## src/rtl/uart_loader_pkg.sv

```systemverilog
// Shared definitions for the UART file loader: FSM encoding, protocol control bytes
// and the lane-strobe helper used by the byte packer.
package uart_loader_pkg;

  typedef enum logic [2:0] {
    ST_IDLE = 3'd0,
    ST_REQ  = 3'd1,
    ST_SIZE = 3'd2,
    ST_DATA = 3'd3,
    ST_WR   = 3'd4,
    ST_DONE = 3'd5,
    ST_ERR  = 3'd6
  } state_t;

  localparam logic [7:0] FILE_REQ  = 8'h02;
  localparam logic [7:0] FILE_SEND = 8'h03;
  localparam logic [7:0] FILE_END  = 8'h04;

  localparam int WORD_BYTES = 4;

  // Byte enables for lanes 0..last_lane inclusive.
  function automatic logic [3:0] lane_strb(input logic [1:0] last_lane);
    return 4'((5'd2 << last_lane) - 5'd1);
  endfunction

endpackage

```

## src/rtl/uart_file_loader_if.sv

```systemverilog
// Bus bundle between the loader and its environment: UART tx/rx byte streams and the
// memory write port. Every channel transfers on a cycle where valid && ready.
interface uart_file_loader_if #(
  parameter int ADDR_W = 18
) ();

  logic [7:0]        tx_data;
  logic              tx_valid;
  logic              tx_ready;
  logic [7:0]        rx_data;
  logic              rx_valid;
  logic              rx_ready;
  logic [ADDR_W-1:0] mem_addr;
  logic [31:0]       mem_wdata;
  logic [3:0]        mem_wstrb;
  logic              mem_valid;
  logic              mem_ready;

  modport master (
    output tx_data, tx_valid, rx_ready, mem_addr, mem_wdata, mem_wstrb, mem_valid,
    input  tx_ready, rx_data, rx_valid, mem_ready
  );

  modport slave (
    input  tx_data, tx_valid, rx_ready, mem_addr, mem_wdata, mem_wstrb, mem_valid,
    output tx_ready, rx_data, rx_valid, mem_ready
  );

endinterface

```

## src/rtl/uart_loader_packer.sv

```systemverilog
// Packs accepted payload bytes into little-endian 32-bit words and reports, on the
// completing byte, the merged word and its byte-enable strobe.
module uart_loader_packer
  import uart_loader_pkg::*;
(
  input  logic        clk,
  input  logic        rst_n,
  input  logic        clear,
  input  logic        byte_valid,
  input  logic [7:0]  byte_data,
  input  logic        byte_last,
  output logic        word_done,
  output logic [31:0] word_data,
  output logic [3:0]  word_strb
);

  logic [1:0]  lane_q, lane_d;
  logic [31:0] acc_q, acc_d;

  always_comb begin
    // Upper lanes of acc_q are always zero, so a partial word reads 0 there.
    word_data = acc_q;
    word_data[8*lane_q +: 8] = byte_data;
    word_done = byte_valid && ((lane_q == 2'(WORD_BYTES - 1)) || byte_last);
    word_strb = lane_strb(lane_q);

    lane_d = lane_q;
    acc_d  = acc_q;
    if (clear) begin
      lane_d = '0;
      acc_d  = '0;
    end else if (byte_valid) begin
      if (word_done) begin
        lane_d = '0;
        acc_d  = '0;
      end else begin
        lane_d = lane_q + 2'd1;
        acc_d  = word_data;
      end
    end
  end

  always_ff @(posedge clk or negedge rst_n) begin
    if (!rst_n) begin
      lane_q <= '0;
      acc_q  <= '0;
    end else begin
      lane_q <= lane_d;
      acc_q  <= acc_d;
    end
  end

endmodule

```

## src/rtl/uart_file_loader.sv

```systemverilog
// UART file loader: sends FILE_REQ, captures a 4-byte LE size, writes the payload as LE
// words from address 0. Define LOADER_CHKSUM_EN to add the payload byte-sum output chksum.
module uart_file_loader
  import uart_loader_pkg::*;
#(
  parameter int              ADDR_W    = 18,
  parameter longint unsigned MAX_BYTES = 64'd1 << (ADDR_W + 2)
) (
  input  logic               clk,
  input  logic               resetn,
  input  logic               start,
  uart_file_loader_if.master bus,
  output logic               busy,
  output logic               done,
  output logic               error,
  output logic [31:0]        file_size,
`ifdef LOADER_CHKSUM_EN
  output logic [31:0]        chksum,
`endif
  output state_t             dbg_state
);

  state_t            state_q, state_d;
  logic [1:0]        size_idx_q, size_idx_d;
  logic [31:0]       file_size_q, file_size_d;
  logic [31:0]       byte_cnt_q, byte_cnt_d;
  logic [ADDR_W-1:0] mem_addr_q, mem_addr_d;
  logic [31:0]       mem_wdata_q, mem_wdata_d;
  logic [3:0]        mem_wstrb_q, mem_wstrb_d;
  logic              error_q, error_d;

  logic        rx_ready;
  logic        start_acc;
  logic        data_fire;
  logic        byte_last;
  logic [31:0] size_next;
  logic        pk_done;
  logic [31:0] pk_word;
  logic [3:0]  pk_strb;

  assign rx_ready  = (state_q == ST_SIZE) || (state_q == ST_DATA);
  assign start_acc = (state_q == ST_IDLE) && start;
  assign data_fire = (state_q == ST_DATA) && bus.rx_valid;
  assign byte_last = ((byte_cnt_q + 32'd1) == file_size_q);

  uart_loader_packer u_packer (
    .clk        (clk),
    .rst_n      (resetn),
    .clear      (start_acc),
    .byte_valid (data_fire),
    .byte_data  (bus.rx_data),
    .byte_last  (byte_last),
    .word_done  (pk_done),
    .word_data  (pk_word),
    .word_strb  (pk_strb)
  );

  always_comb begin
    state_d     = state_q;
    size_idx_d  = size_idx_q;
    file_size_d = file_size_q;
    byte_cnt_d  = byte_cnt_q;
    mem_addr_d  = mem_addr_q;
    mem_wdata_d = mem_wdata_q;
    mem_wstrb_d = mem_wstrb_q;
    error_d     = error_q;

    size_next = file_size_q;
    size_next[8*size_idx_q +: 8] = bus.rx_data;

    case (state_q)
      ST_IDLE: begin
        if (start_acc) begin
          state_d    = ST_REQ;
          size_idx_d = '0;
          byte_cnt_d = '0;
          mem_addr_d = '0;
          error_d    = 1'b0;
        end
      end
      ST_REQ: begin
        if (bus.tx_ready) state_d = ST_SIZE;
      end
      ST_SIZE: begin
        if (bus.rx_valid) begin
          file_size_d = size_next;
          size_idx_d  = size_idx_q + 2'd1;
          if (size_idx_q == 2'd3) begin
            if (size_next == 32'd0) begin
              state_d = ST_DONE;
            end else if ({32'd0, size_next} > MAX_BYTES) begin
              state_d = ST_ERR;
              error_d = 1'b1;
            end else begin
              state_d = ST_DATA;
            end
          end
        end
      end
      ST_DATA: begin
        if (data_fire) begin
          byte_cnt_d = byte_cnt_q + 32'd1;
          if (pk_done) begin
            mem_wdata_d = pk_word;
            mem_wstrb_d = pk_strb;
            state_d     = ST_WR;
          end
        end
      end
      ST_WR: begin
        // Address advances only on acceptance so it stays stable under backpressure.
        if (bus.mem_ready) begin
          mem_addr_d = mem_addr_q + ADDR_W'(1);
          state_d    = (byte_cnt_q == file_size_q) ? ST_DONE : ST_DATA;
        end
      end
      ST_DONE: state_d = ST_IDLE;
      ST_ERR:  state_d = ST_IDLE;
      default: state_d = ST_IDLE;
    endcase
  end

  always_ff @(posedge clk or negedge resetn) begin
    if (!resetn) begin
      state_q     <= ST_IDLE;
      size_idx_q  <= '0;
      file_size_q <= '0;
      byte_cnt_q  <= '0;
      mem_addr_q  <= '0;
      mem_wdata_q <= '0;
      mem_wstrb_q <= '0;
      error_q     <= 1'b0;
    end else begin
      state_q     <= state_d;
      size_idx_q  <= size_idx_d;
      file_size_q <= file_size_d;
      byte_cnt_q  <= byte_cnt_d;
      mem_addr_q  <= mem_addr_d;
      mem_wdata_q <= mem_wdata_d;
      mem_wstrb_q <= mem_wstrb_d;
      error_q     <= error_d;
    end
  end

  assign bus.tx_valid  = (state_q == ST_REQ);
  assign bus.tx_data   = (state_q == ST_REQ) ? FILE_REQ : 8'h00;
  assign bus.rx_ready  = rx_ready;
  assign bus.mem_valid = (state_q == ST_WR);
  assign bus.mem_addr  = mem_addr_q;
  assign bus.mem_wdata = mem_wdata_q;
  assign bus.mem_wstrb = mem_wstrb_q;

  assign busy      = (state_q != ST_IDLE);
  assign done      = (state_q == ST_DONE);
  assign error     = error_q;
  assign file_size = file_size_q;
  assign dbg_state = state_q;

`ifdef LOADER_CHKSUM_EN
  logic [31:0] chksum_q, chksum_d;

  always_comb begin
    chksum_d = chksum_q;
    if (start_acc) begin
      chksum_d = '0;
    end else if (data_fire) begin
      chksum_d = chksum_q + {24'd0, bus.rx_data};
    end
  end

  always_ff @(posedge clk or negedge resetn) begin
    if (!resetn) chksum_q <= '0;
    else         chksum_q <= chksum_d;
  end

  assign chksum = chksum_q;
`endif

endmodule

```

## src/flat_wrapper.sv

```systemverilog
// flat-port wrapper written by rule: the top's interface ports become plain ports
module uart_file_loader_flat import uart_loader_pkg::*;
#(
  parameter int              ADDR_W    = 18,
  parameter longint unsigned MAX_BYTES = 64'd1 << (ADDR_W + 2)
)
  (clk, resetn, start, busy, done, error, file_size, dbg_state, bus_tx_data, bus_tx_valid, bus_rx_ready, bus_mem_addr, bus_mem_wdata, bus_mem_wstrb, bus_mem_valid, bus_tx_ready, bus_rx_data, bus_rx_valid, bus_mem_ready);
  uart_file_loader_if #(.ADDR_W(ADDR_W)) bus_i ();
  input  logic clk;
  input  logic resetn;
  input  logic start;
  output logic busy;
  output logic done;
  output logic error;
  output logic [31:0] file_size;
  output state_t dbg_state;
  output wire logic [$bits(bus_i.tx_data)-1:0] bus_tx_data;
  output wire logic [$bits(bus_i.tx_valid)-1:0] bus_tx_valid;
  output wire logic [$bits(bus_i.rx_ready)-1:0] bus_rx_ready;
  output wire logic [$bits(bus_i.mem_addr)-1:0] bus_mem_addr;
  output wire logic [$bits(bus_i.mem_wdata)-1:0] bus_mem_wdata;
  output wire logic [$bits(bus_i.mem_wstrb)-1:0] bus_mem_wstrb;
  output wire logic [$bits(bus_i.mem_valid)-1:0] bus_mem_valid;
  input wire logic [$bits(bus_i.tx_ready)-1:0] bus_tx_ready;
  input wire logic [$bits(bus_i.rx_data)-1:0] bus_rx_data;
  input wire logic [$bits(bus_i.rx_valid)-1:0] bus_rx_valid;
  input wire logic [$bits(bus_i.mem_ready)-1:0] bus_mem_ready;
  assign bus_tx_data = bus_i.tx_data;
  assign bus_tx_valid = bus_i.tx_valid;
  assign bus_rx_ready = bus_i.rx_ready;
  assign bus_mem_addr = bus_i.mem_addr;
  assign bus_mem_wdata = bus_i.mem_wdata;
  assign bus_mem_wstrb = bus_i.mem_wstrb;
  assign bus_mem_valid = bus_i.mem_valid;
  assign bus_i.tx_ready = bus_tx_ready;
  assign bus_i.rx_data = bus_rx_data;
  assign bus_i.rx_valid = bus_rx_valid;
  assign bus_i.mem_ready = bus_mem_ready;
  uart_file_loader #(.ADDR_W(ADDR_W), .MAX_BYTES(MAX_BYTES)) u_core (.clk(clk), .resetn(resetn), .start(start), .bus(bus_i), .busy(busy), .done(done), .error(error), .file_size(file_size), .dbg_state(dbg_state));
endmodule
```

## config.mk

```make
export PLATFORM = ihp-sg13g2
export DESIGN_NAME = uart_file_loader_flat
export DESIGN_NICKNAME = d
export VERILOG_FILES = /design/src/rtl/uart_loader_pkg.sv /design/src/rtl/uart_file_loader_if.sv /design/src/rtl/uart_loader_packer.sv /design/src/rtl/uart_file_loader.sv /design/src/flat_wrapper.sv
export SDC_FILE = /design/constraint.sdc
export NUM_CORES = 1
export LEC_CHECK = 0
export BUFFER_PORTS_ARGS = -buffer_cell sg13g2_buf_2
export CAP_MARGIN = 25
export CORE_UTILIZATION = 59
export CTS_BUF_LIST = sg13g2_buf_2 sg13g2_buf_4 sg13g2_buf_8
export DETAILED_ROUTE_END_ITERATION = 6
export GPL_TIMING_DRIVEN = 0
export PLACE_DENSITY_LB_ADDON = 0.08
export SLEW_MARGIN = 20
export SYNTH_ARGS = -nofsm -noshare
export SYNTH_HDL_FRONTEND = slang
export SYNTH_SLANG_ARGS = --single-unit
```

## constraint.sdc

```tcl
create_clock -name clk -period 6 [get_ports clk]
set_clock_uncertainty 0.05 [all_clocks]
set_input_delay 0 -clock clk [delete_from_list [all_inputs] [get_ports clk]]
set_output_delay 0 -clock clk [all_outputs]
set_load 0.01 [all_outputs]
```

### Word level (Yosys, flattened, before mapping)

Index checks and enable logic that the tools add are counted.

* bits in registers: 158
* bits of input ports: 14
* word-level logic and storage cells: 95

* $add $sub $neg: 7
* magnitude comparators: 1
* equality and inequality tests: 18
* shift operators: 5
* muxes and demuxes: 35
* reduce and logical (&&, ||, !) cells: 19

Operators with widths (count)
* two-way mux 32 bit: 5
* negation 5 -> 34 bit: 2
* variable shift 8 x 34 -> 32 bit, first input constant: 2
* indexed part select 8 x 34 -> 32 bit: 2
* bitwise mux 32 bit: 2
* equality test 32 bit: 2
* case mux 32 bit (2 select lines): 1
* two-way mux 18 bit: 2
* case mux 18 bit (2 select lines): 1
* adder 32 x 1 -> 32 bit, second input constant: 1
* greater-than comparator 32 x 21 -> 1 bit, second input constant: 1
* zero test 32 bit: 1
* two-way mux 3 bit: 10
* adder 18 x 1 -> 18 bit, second input constant: 1
* case mux 3 bit (5 select lines): 1
* two-way mux 2 bit: 6
* AND reduction 3 bit: 4
* != test 2 bit, second input constant: 5
* != test 2 x 1 -> 1 bit, second input constant: 4
* nonzero test 2 bit: 4
* AND reduction 7 bit: 1
* equality test 3 x 2 -> 1 bit, second input constant: 2
* equality test 3 bit, second input constant: 2
* AND reduction 6 bit: 1
* other kinds (13): 22

### Logic depth before layout (Yosys ltp)

Gate-level depths: netlist of the first run.

* word-level depth: 9
* gate-level depth with buffers: 14
* gate-level depth less buffers: 9

### By module

Synthesis of the first run repeated with hierarchy kept, for this count alone.

* cell total of the unflattened synthesis: 1013
* area, all modules: 16878.9 µm²

Modules (own cells, without submodules)
* uart_file_loader: instances 1, cells each 796, area each 13404.3 µm²
* uart_loader_packer: instances 1, cells each 217, area each 3474.5 µm²

### Worst setup path after synthesis of the first run

Ideal clock, no wire load.

* path type: register -> register
* start: register u_core.byte_cnt_q[2]
* end: register u_core.mem_wdata_q[10], in the netlist u_core.bus.mem_wdata[10]
* library setup time: 0.122 ns
* arrival time: 1.905 ns
* slack: 3.924 ns
* cell stages (with the launch flop): 14
* cells stage by stage: dfrbpq_1 -> buf_16 -> and3_2 -> buf_8 -> nand4_1 -> buf_4 -> nor4_2 -> xnor2_1 -> nand4_1 -> nor4_2 -> a21o_2 -> buf_16 -> buf_16 -> mux2_1

* cells in the longest elaborated chain, start to end: 5

RTL lines
* from (decl): RTL line uart_file_loader.sv:26 `logic [31:0] byte_cnt_q, byte_cnt_d;`
* from (signal assigned): RTL line uart_file_loader.sv:137 `byte_cnt_q <= byte_cnt_d;`
* adder 32 x 1 -> 32 bit: RTL line uart_file_loader.sv:44 `assign byte_last = ((byte_cnt_q + 32'd1) == file_size_q);`
* equality test 32 bit: RTL line uart_file_loader.sv:44
* logical OR 1 bit: RTL line uart_loader_packer.sv:24 `word_done = byte_valid && ((lane_q == 2'(WORD_BYTES - 1)) || byte_last);`
* logical AND 1 bit: RTL line uart_loader_packer.sv:24
* AND reduction 3 bit (no source line)
* to (signal assigned): RTL line uart_file_loader.sv:139 `mem_wdata_q <= mem_wdata_d;`
* to (decl): RTL line uart_file_loader.sv:28 `logic [31:0] mem_wdata_q, mem_wdata_d;`

No other way between the ends.
A chain may end at the register's enable or synchronous reset.

### Final worst setup path of the first run

* start: register u_core.byte_cnt_q[0]
* end: register u_core.mem_wdata_q[10], in the netlist u_core.bus.mem_wdata[10]

The elaborated chain is that of the path after synthesis.

==> results of run 1 <==
==> metrics by stage <==
step                hold WS (ns)  util [%]  total power (uW)
finish                   0.05226     70.34              4257
global route             0.04518     70.34              4445
CTS                      0.03318     70.34              4255
detailed placement        0.1898     65.61              3324
global placement          0.1886     63.73              3272
floorplan                0.04701         -              2845
==> timing repair <==
action | in CTS | in global routing
endpoints found under the hold margin | 28 | 0
hold buffers | 10 | 0
setup buffers | 0 | 0
==> kinds of logic (layout without fill, tap and decap cells) <==
kind of cell,after synthesis,in the layout,synth area share [%]
compound gates,128,128,7.573
simple gates,399,399,21.62
mux,88,88,9.560
flops,158,158,45.72
other cells,1,7,0.04287
xor+xnor,71,71,6.088
buf+inv,143,380,9.399
==> worst min path at each step <==
stage                         startpoint                endpoint  slack (ns)  depth (start not counted)
CTS                                start   u_core.byte_cnt_q[28]        0.03                          3
global placement    u_core.file_size[18]           file_size[18]        0.19                          1
global route                       start   u_core.byte_cnt_q[28]        0.05                          3
detailed placement  u_core.file_size[21]           file_size[21]        0.19                          1
finish                             start   u_core.byte_cnt_q[28]        0.05                          3
floorplan                         resetn  u_core.bus.mem_addr[0]        0.05                          0
==> cells in the final DEF, fill, tap and decap left out, types with 23 or more instances in the layout <==
cell type,count
inv_1,38
a21oi_1,37
o21ai_1,51
and2_1,24
nor4_1,29
xnor2_1,33
nand3_1,63
nor2_1,91
buf_1,122
nand4_1,28
nand2_1,46
buf_2,124
nor3_1,33
dfrbpq_1,158
buf_8,63
xor2_1,38
mux2_1,76
nor2b_1,23
==> cell usage after synthesis, types with 23 or more instances <==
library cell / instances / area, sq um
a21oi_1: 37 / 335.7
nor2_1: 91 / 660.4
dfrbpq_1: 158 / 7740
nand4_1: 28 / 304.8
xnor2_1: 33 / 479.0
nor4_1: 29 / 315.7
and2_1: 24 / 217.7
nand3_1: 63 / 571.5
nor3_1: 33 / 299.4
inv_1: 36 / 196.0
o21ai_1: 51 / 462.7
nand2_1: 46 / 333.8
buf_1: 49 / 355.6
mux2_1: 76 / 1379
xor2_1: 38 / 551.6
nor2b_1: 23 / 208.7
==> sequential cells by signal, indices dropped and copies added (netlist names) <==
signal                  flops
u_core.bus.mem_addr        18
u_core.u_packer.acc_q      32
u_core.error                1
u_core.bus.mem_wdata       32
u_core.size_idx_q           2
u_core.byte_cnt_q          32
u_core.dbg_state            3
u_core.file_size           32
u_core.bus.mem_wstrb        4
u_core.u_packer.lane_q      2
==> metal layers <==
layer	vias to the layer above	part of all wire [%]	track usage, %
Metal1	4012	-	-
Metal2	3814	52	32.04
Metal3	283	43	19.13
Metal4	8	5.5	0.6606
Metal5	-	0.038	0
==> power groups by stage <==
stage,registers (uW),logic [uW],clock network [uW]
6_report,2010,1330,922
5_1_grt,2030,1440,969
4_1_cts,2010,1320,924
3_5_place_dp,2020,1300,0
3_3_place_gp,2010,1260,0
2_1_floorplan,2020,829,0
==> layout make-up <==
| class | count | area, sq um | area share [%] |
|---|---|---|---|
| buffer | 107 | 1395 | 7.058 |
| clock buffer | 49 | 1156 | 5.847 |
| clock inverter | 2 | 10.89 | 0.05507 |
| inverter | 36 | 196.0 | 0.9913 |
| multi-input combinational | 686 | 7591 | 38.40 |
| sequential | 158 | 7740 | 39.16 |
| tie | 7 | 50.80 | 0.2570 |
| timing repair buffer | 186 | 1628 | 8.233 |
==> worst reg2reg max path: cells and delay by family, from the launching register on <==
kind,cells,stage delay [ns]
and+or+nand+nor,5,1.14
buffers and inverters,7,0.90
AOI/OAI and AO/OA,2,0.37
muxes,1,0.23
DFF,1,0.21
==> flow_summary.ini, run 1 <==
[outcome]
status = finished, violations left
violations = max-fanout violations

[min_path]
hold_class = input port to flop

[critical_path]
cp-endpoint = u_core.bus.mem_wdata[10]
cpPeakStageDelay_ns = 0.32
worst_r2r_path_depth = 15
r2r_end = u_core.bus.mem_wdata[10]
path_buf_inv = 7
worstReg2RegStart = u_core.byte_cnt_q[0]
arrival_ns = 3.14
path_depth = 15
cpMostUsedCell = buf_1
cp_slowest_cell = nor4_2
path_class = flop to flop
regToRegSetupSlack_ns = 3.00
cp_top_family = simple AND/OR/NAND/NOR gates
start_kind = flop
worstPathRequired_ns = 6.13
startpoint = u_core.byte_cnt_q[0]
endpoint_kind = flop
path_cells = buf_16 -> buf_1 -> nand3_1 -> buf_1 -> buf_1 -> nor4_2 -> nand4_1 -> a22oi_1 -> nand4_1 -> nor4_2 -> a21o_2 -> buf_16 -> buf_16 -> buf_1 -> mux2_1
cp_max_fo = 8

[floorplan]
tap_cells = 0
die_w_microns = 204.4
coreArea_sq_um = 28100
chipHeight_microns = 204.4
ioPinCount = 117
fp.dieArea_sq_um = 41780
start_util_pct = 60.25
core.rowCount = 44

[place]
dpl_cell_area_sq_um = 18440
post-place-ws_ns = 3.061
gp_congestion = 0.5226
dp_hpwl_microns = 29940
io_buffers = 103
place_inst = 1170

[global_route]
grt_max_degree = 17
antenna_found_initial = 0
gr-total-overflow = 0
grt_pass1_vias = 8168
grt_pass1_wl_microns = 59420
grt_usage_pct = 12.59

[power_and_ir_drop]
peakVddDrop_mv = 5.956
p_sw_uw = 1159
switching_share_pct = 27.24
combPwrFrac_pct = 31.1
p_seq_share_pct = 47.2
power_frac_clock_pct = 21.7
power_density_nw_per_um2 = 215.4
p_leak_uw = 0.6501
internal-power_uw = 3097

[timing]
maxSlewViolCount = 0
rsz0062_at_grt = false
maxSlewHeadroom_pct = 79.39
tns_ns = 0
min_period_over_period_pct = 50.08
hold_viol = 0
max_clock_freq_ghz = 0.3328
post-route-min-period_ns = 3.005
drv_fanout = 1
setup_viol = 0
tightest_slew_ns = 0.5169
setup_slack_ns = 2.995

[final_layout]
layout.cells.non_filler = 1231
drive_gt1_share_pct = 19.09
area_growth_pct = 16.76
n_antenna_cell = 0
nets = 1245
fill_cells = 1362
final_area_sq_um = 19770

[detailed_routing]
num_vias = 8117
wirelength_microns = 39190
wl_metal4_microns = 2151
first_iter_violations = 572
dr_wl_metal3_microns = 16670
viasPerCell = 6.594
drc = 0
wl_per_cell_microns = 31.84
wl_metal2_microns = 20350
drtAntennaViolNets = 0
dr.pass1.iters = 4

[clock_tree]
cts_buffers = 49
cts_tree = built
htree_num_levels = 5
path_clk_slew_ns = 0.03
cts-root-buf = buf_8
clock-sinks = 158
cts_resized = 0
insertion_delay_ns = 0.31
clock_tree.buffer_depth = 3

[flow_run]
cap_violations = 0

[synth]
synthFlopType = dfrbpq_1
syn-cell-area_sq_um = 16930
yosys_warnings = 1
yosys.cell_types.count = 40
synth-seq-cells = 158
syn_inst = 988
synth.yosys.seq_area_share_pct = 45.72
synth_area_per_cell_sq_um = 17.14
Note: power is estimated with default switching activity, not from simulation.
==> run 2: changes to the inputs <==
==> constraint.sdc (replaced) <==
create_clock -name clk -period 2.87 [get_ports clk]
set_clock_uncertainty 0.05 [all_clocks]
set_input_delay 0 -clock clk [delete_from_list [all_inputs] [get_ports clk]]
set_output_delay 0 -clock clk [all_outputs]
set_load 0.01 [all_outputs]
==> run 2 against run 1 <==
  * The flow still finishes with violations (max-fanout violations)
  * Final cell count increased by 0.65%
  * Sequential power increased by 110%
  * Fmax increased by 11%
  * Register-to-register slack got worse by 2.8 ns
  * Hold slack got worse by 0.013 ns
==> flow_summary.ini, run 2 (synthesized netlist as in run 1, its figures left out) <==
[outcome]
status = finished, violations left
violations = max-fanout violations

[timing]
maxSlewViolCount = 0
tightest_slew_ns = 0.5478
maxSlewHeadroom_pct = 78.15
hold_viol = 0
tns_ns = 0
post-route-min-period_ns = 2.704
drv_fanout = 1
timing.hold.ws_ns = 0.03950
min_period_over_period_pct = 94.22
rsz0062_at_grt = false
max_clock_freq_ghz = 0.3698
setup_viol = 0

[critical_path]
worstPathRequired_ns = 3.00
cp_max_fo = 8
regToRegSetupSlack_ns = 0.17
r2r_end = u_core.u_packer.acc_q[20]
worstReg2RegStart = u_core.byte_cnt_q[0]
endpoint_kind = flop
worst_r2r_path_depth = 17
arrival_ns = 2.83
path_class = flop to flop
start_kind = flop

[power_and_ir_drop]
totalPowerFinal_uw = 8909
p_leak_uw = 0.6456
power_density_nw_per_um2 = 448.5
peakVddDrop_mv = 12.55

[global_route]
grt_usage_pct = 12.59
grt_pass1_wl_microns = 59410
grt_pass1_vias = 8175
grt_max_degree = 17
antenna_found_initial = 0
gr-total-overflow = 0

[place]
io_buffers = 103
dp_hpwl_microns = 29940
place_inst = 1170
gp_congestion = 0.5226

[clock_tree]
path_clk_slew_ns = 0.03
insertion_delay_ns = 0.31
cts_buffers = 49
cts_tree = built
clock_tree.buffer_depth = 3
cts-root-buf = buf_8
clock-sinks = 158
htree_num_levels = 5

[final_layout]
mostFrequentLayoutCells = 158 x dfrbpq_1, 134 x buf_2, 120 x buf_1
nets = 1253
n_antenna_cell = 0
area_growth_pct = 17.34
layout.cells.non_filler = 1239
drive_gt1_share_pct = 19.94
final_common_cell = dfrbpq_1
final_core_util_pct = 70.69

[min_path]
hold_class = input port to flop
min_from = start
min_to = u_core.byte_cnt_q[28]
hold_depth = 3

[floorplan]
chipHeight_microns = 204.4
ioPinCount = 117
core.rowCount = 44
coreArea_sq_um = 28100
tap_cells = 0
fp.dieArea_sq_um = 41780
start_util_pct = 60.25
die_w_microns = 204.4

[detailed_routing]
wirelength_microns = 39330
drc = 0
viasPerCell = 6.567
wl_per_cell_microns = 31.74
num_vias = 8136
dr.pass1.iters = 5
drtAntennaViolNets = 0
first_iter_violations = 569

[flow_run]
cap_violations = 0
-- run 2: per-layer routing --
metal   track usage (%)  up-vias  wire (microns)  part of all wire [%]
Metal5                0        -              93                  0.24
Metal4           0.6500       10            2206                   5.6
Metal3            19.14      283           16670                    42
Metal1                -     4024               -                     -
Metal2            32.04     3819           20360                    52
-- run 2: what timing repair did --
item                                    4_1_cts  5_1_grt
pin swaps                                     4        5
setup buffers                                 2        6
hold buffers                                 10        0
endpoints found under the setup margin       19       43
endpoints found under the hold margin        28        0
gates resized for setup                       0       11
-- run 2: worst max path at each step --
stage / from / to / slack, ns / cells past startpoint
2_1_floorplan: u_core.byte_cnt_q[2] / u_core.bus.mem_wdata[10] / 0.79 / 13
3_3_place_gp: u_core.byte_cnt_q[2] / u_core.bus.mem_wdata[18] / 0.43 / 13
3_5_place_dp: u_core.byte_cnt_q[11] / u_core.bus.mem_wdata[31] / -0.07 / 14
4_1_cts: u_core.byte_cnt_q[0] / u_core.bus.mem_wdata[9] / 0.006 / 15
5_1_grt: u_core.byte_cnt_q[11] / u_core.u_packer.acc_q[20] / 0.04 / 18
6_report: u_core.byte_cnt_q[0] / u_core.u_packer.acc_q[20] / 0.17 / 17
-- run 2: report_power, final --
group | internal, uW | total, uW | switching (uW)
Sequential | 3880 | 4200 | 318
Clock | 1250 | 1920 | 674
Combinational | 1350 | 2780 | 1440
Total | 6480 | 8910 | 2430
-- run 2: metrics by stage --
stage / cell area (sq um) / setup slack, ns
floorplan: 16970 / 0.7935
global placement: 17910 / 0.4348
detailed placement: 18440 / -0.06856
CTS: 19780 / 0.005971
global route: 19870 / 0.03576
finish: 19870 / 0.1660
-- run 2: worst max-delay path, cell delays in order, from the launching register on --
cell and delay [ns]:
dfrbpq_1 0.21, buf_16 0.09, buf_1 0.15, nand3_1 0.12
nor4_1 0.18, buf_2 0.13, buf_1 0.16, nand2b_1 0.21
mux2_1 0.20, nand4_1 0.13, nor3_1 0.15, nand3_1 0.17
buf_4 0.13, buf_1 0.15, buf_2 0.12, buf_2 0.11
nand3_1 0.06, o21ai_1 0.06
-- run 2: final cells by class --
class                   count  area (sq um)
inverters                  36         196.0
flip-flops and latches    158          7740
repair buffers            194          1704
plain buffers             107          1395
fillers                  1355          8236
multi-input cells         686          7613
clock buffers              49          1156
tie cells                   7         50.80
clock inverters             2         10.89
==> run 3: changes to the inputs <==
--- a/config.mk
+++ b/config.mk
@@ -7,6 +7,7 @@
 export LEC_CHECK = 0
 export BUFFER_PORTS_ARGS = -buffer_cell sg13g2_buf_2
 export CAP_MARGIN = 25
+export CORE_ASPECT_RATIO = 0.7
 export CORE_UTILIZATION = 59
 export CTS_BUF_LIST = sg13g2_buf_2 sg13g2_buf_4 sg13g2_buf_8
 export DETAILED_ROUTE_END_ITERATION = 6
@@ -16,3 +17,4 @@
 export SYNTH_ARGS = -nofsm -noshare
 export SYNTH_HDL_FRONTEND = slang
 export SYNTH_SLANG_ARGS = --single-unit
+export TNS_END_PERCENT = 10
==> run 3 against run 2 <==
  * Non-clock buffer count is 1 lower
  * Clock power hardly changed
  * Critical path depth is 1 higher
  * Die area is 0.45% higher
  * The flow still finishes with violations (max-fanout violations)
==> flow_summary.ini, run 3 (synthesized netlist as in run 1, its figures left out) <==
[detailed_routing]
wirelength_microns = 38620
drc = 0
viasPerCell = 6.457
num_vias = 7994
wl_per_cell_microns = 31.19
drtAntennaViolNets = 0
dr.pass1.iters = 5
first_iter_violations = 480

[clock_tree]
htree_num_levels = 5
cts-root-buf = buf_8
path_clk_slew_ns = 0.03
clock_tree.buffer_depth = 3
clock-sinks = 158
cts_buffers = 49
cts_tree = built
insertion_delay_ns = 0.31

[power_and_ir_drop]
totalPowerFinal_uw = 8903
peakVddDrop_mv = 7.912
power_density_nw_per_um2 = 448.4
p_leak_uw = 0.6600

[critical_path]
path_class = flop to flop
arrival_ns = 2.88
cp_max_fo = 8
endpoint_kind = flop
start_kind = flop
worstPathRequired_ns = 3.00

[timing]
maxSlewHeadroom_pct = 81.57
max_clock_freq_ghz = 0.3630
setup_viol = 0
hold_viol = 0
rsz0062_at_grt = false
post-route-min-period_ns = 2.755
maxSlewViolCount = 0
tightest_slew_ns = 0.4620
drv_fanout = 1
timing.hold.ws_ns = 0.06537
tns_ns = 0
min_period_over_period_pct = 95.98

[final_layout]
n_antenna_cell = 0
nets = 1252
final_core_util_pct = 70.24
fill_cells = 1341
final_common_cell = dfrbpq_1
layout.cells.non_filler = 1238
mostFrequentLayoutCells = 158 x dfrbpq_1, 132 x buf_2, 121 x buf_1
drive_gt1_share_pct = 19.87
area_growth_pct = 17.27

[global_route]
grt_max_degree = 17
grt_pass1_wl_microns = 58380
grt_pass1_vias = 8367
grt_usage_pct = 12.13
gr-total-overflow = 0
antenna_found_initial = 0

[outcome]
status = finished, violations left
violations = max-fanout violations

[floorplan]
start_util_pct = 59.90
chipHeight_microns = 176.7
ioPinCount = 117
core.rowCount = 37
coreArea_sq_um = 28260
tap_cells = 0
fp.dieArea_sq_um = 41970
die_w_microns = 237.5

[place]
gp_congestion = 0.5403
dp_hpwl_microns = 29320
place_inst = 1169
io_buffers = 103

[flow_run]
cap_violations = 0

[min_path]
hold_class = input port to flop
## run 3: cell type report
cell class,count,area [sq um],share of cell area (%)
multi-input combinational,686,7611,38.34
buffer,107,1395,7.028
timing repair buffer,193,1693,8.527
tie,7,50.80,0.2559
sequential,158,7740,38.99
clock buffer,49,1156,5.822
inverter,36,196.0,0.9870
clock inverter,2,10.89,0.05483
## run 3: path summary, 6_finish.rpt
check / start / end / slack, ns / cells after the start
worst max-delay path: u_core.dbg_state[2] / u_core.u_packer.acc_q[20] / 0.12 / 18
worst min-delay path: bus_tx_ready / u_core.dbg_state[2] / 0.07 / 5
worst max register to register: u_core.dbg_state[2] / u_core.u_packer.acc_q[20] / 0.12 / 18
worst min register to register: u_core.u_packer.acc_q[29] / u_core.u_packer.acc_q[29] / 0.22 / 1
max in group asynchronous: resetn / u_core.file_size[4] / 1.84 / 6
min in group asynchronous: resetn / u_core.u_packer.acc_q[14] / 0.20 / 3
## run 3: repair_timing
action                                 in CTS  in global routing
setup buffers                               2                  6
hold buffers                               10                  0
pin swaps                                   2                  7
gates resized for setup                     1                  9
setup endpoints to repair                  20                 42
endpoints found under the hold margin      28                  0
## run 3: stage by stage
stage / setup slack (ns) / area (sq um)
6_report: 0.1153 / 19850
5_1_grt: 0.003004 / 19850
4_1_cts: 0.02486 / 19780
3_5_place_dp: -0.06644 / 18430
3_3_place_gp: 0.4269 / 17910
2_1_floorplan: 0.7935 / 16970
## run 3: critical path: stages (launching register included)
cell      delay (ns)
dfrbpq_1        0.19
buf_2           0.09
buf_1           0.13
nor2b_1         0.07
buf_1           0.16
and3_1          0.15
buf_2           0.11
buf_1           0.26
nand3b_1        0.14
nor4_1          0.16
nand4_1         0.15
nor3_1          0.13
nand3_1         0.14
buf_4           0.13
buf_2           0.14
buf_2           0.11
buf_1           0.15
nand3_1         0.08
o21ai_1         0.06
## run 3: per-layer routing
| metal | vias up | wire length, microns | global-route usage [%] |
|---|---|---|---|
| Metal1 | 4013 | - | - |
| Metal4 | 14 | 1253 | 0.1450 |
| Metal5 | - | 150 | 0.08377 |
| Metal2 | 3731 | 17670 | 26.01 |
| Metal3 | 236 | 19550 | 22.49 |
## run 3: power breakdown
| group | total (uW) | switching (uW) | internal (uW) |
|---|---|---|---|
| Clock | 1930 | 684 | 1250 |
| Combinational | 2760 | 1420 | 1340 |
| Sequential | 4200 | 323 | 3880 |
| Total | 8900 | 2430 | 6480 |
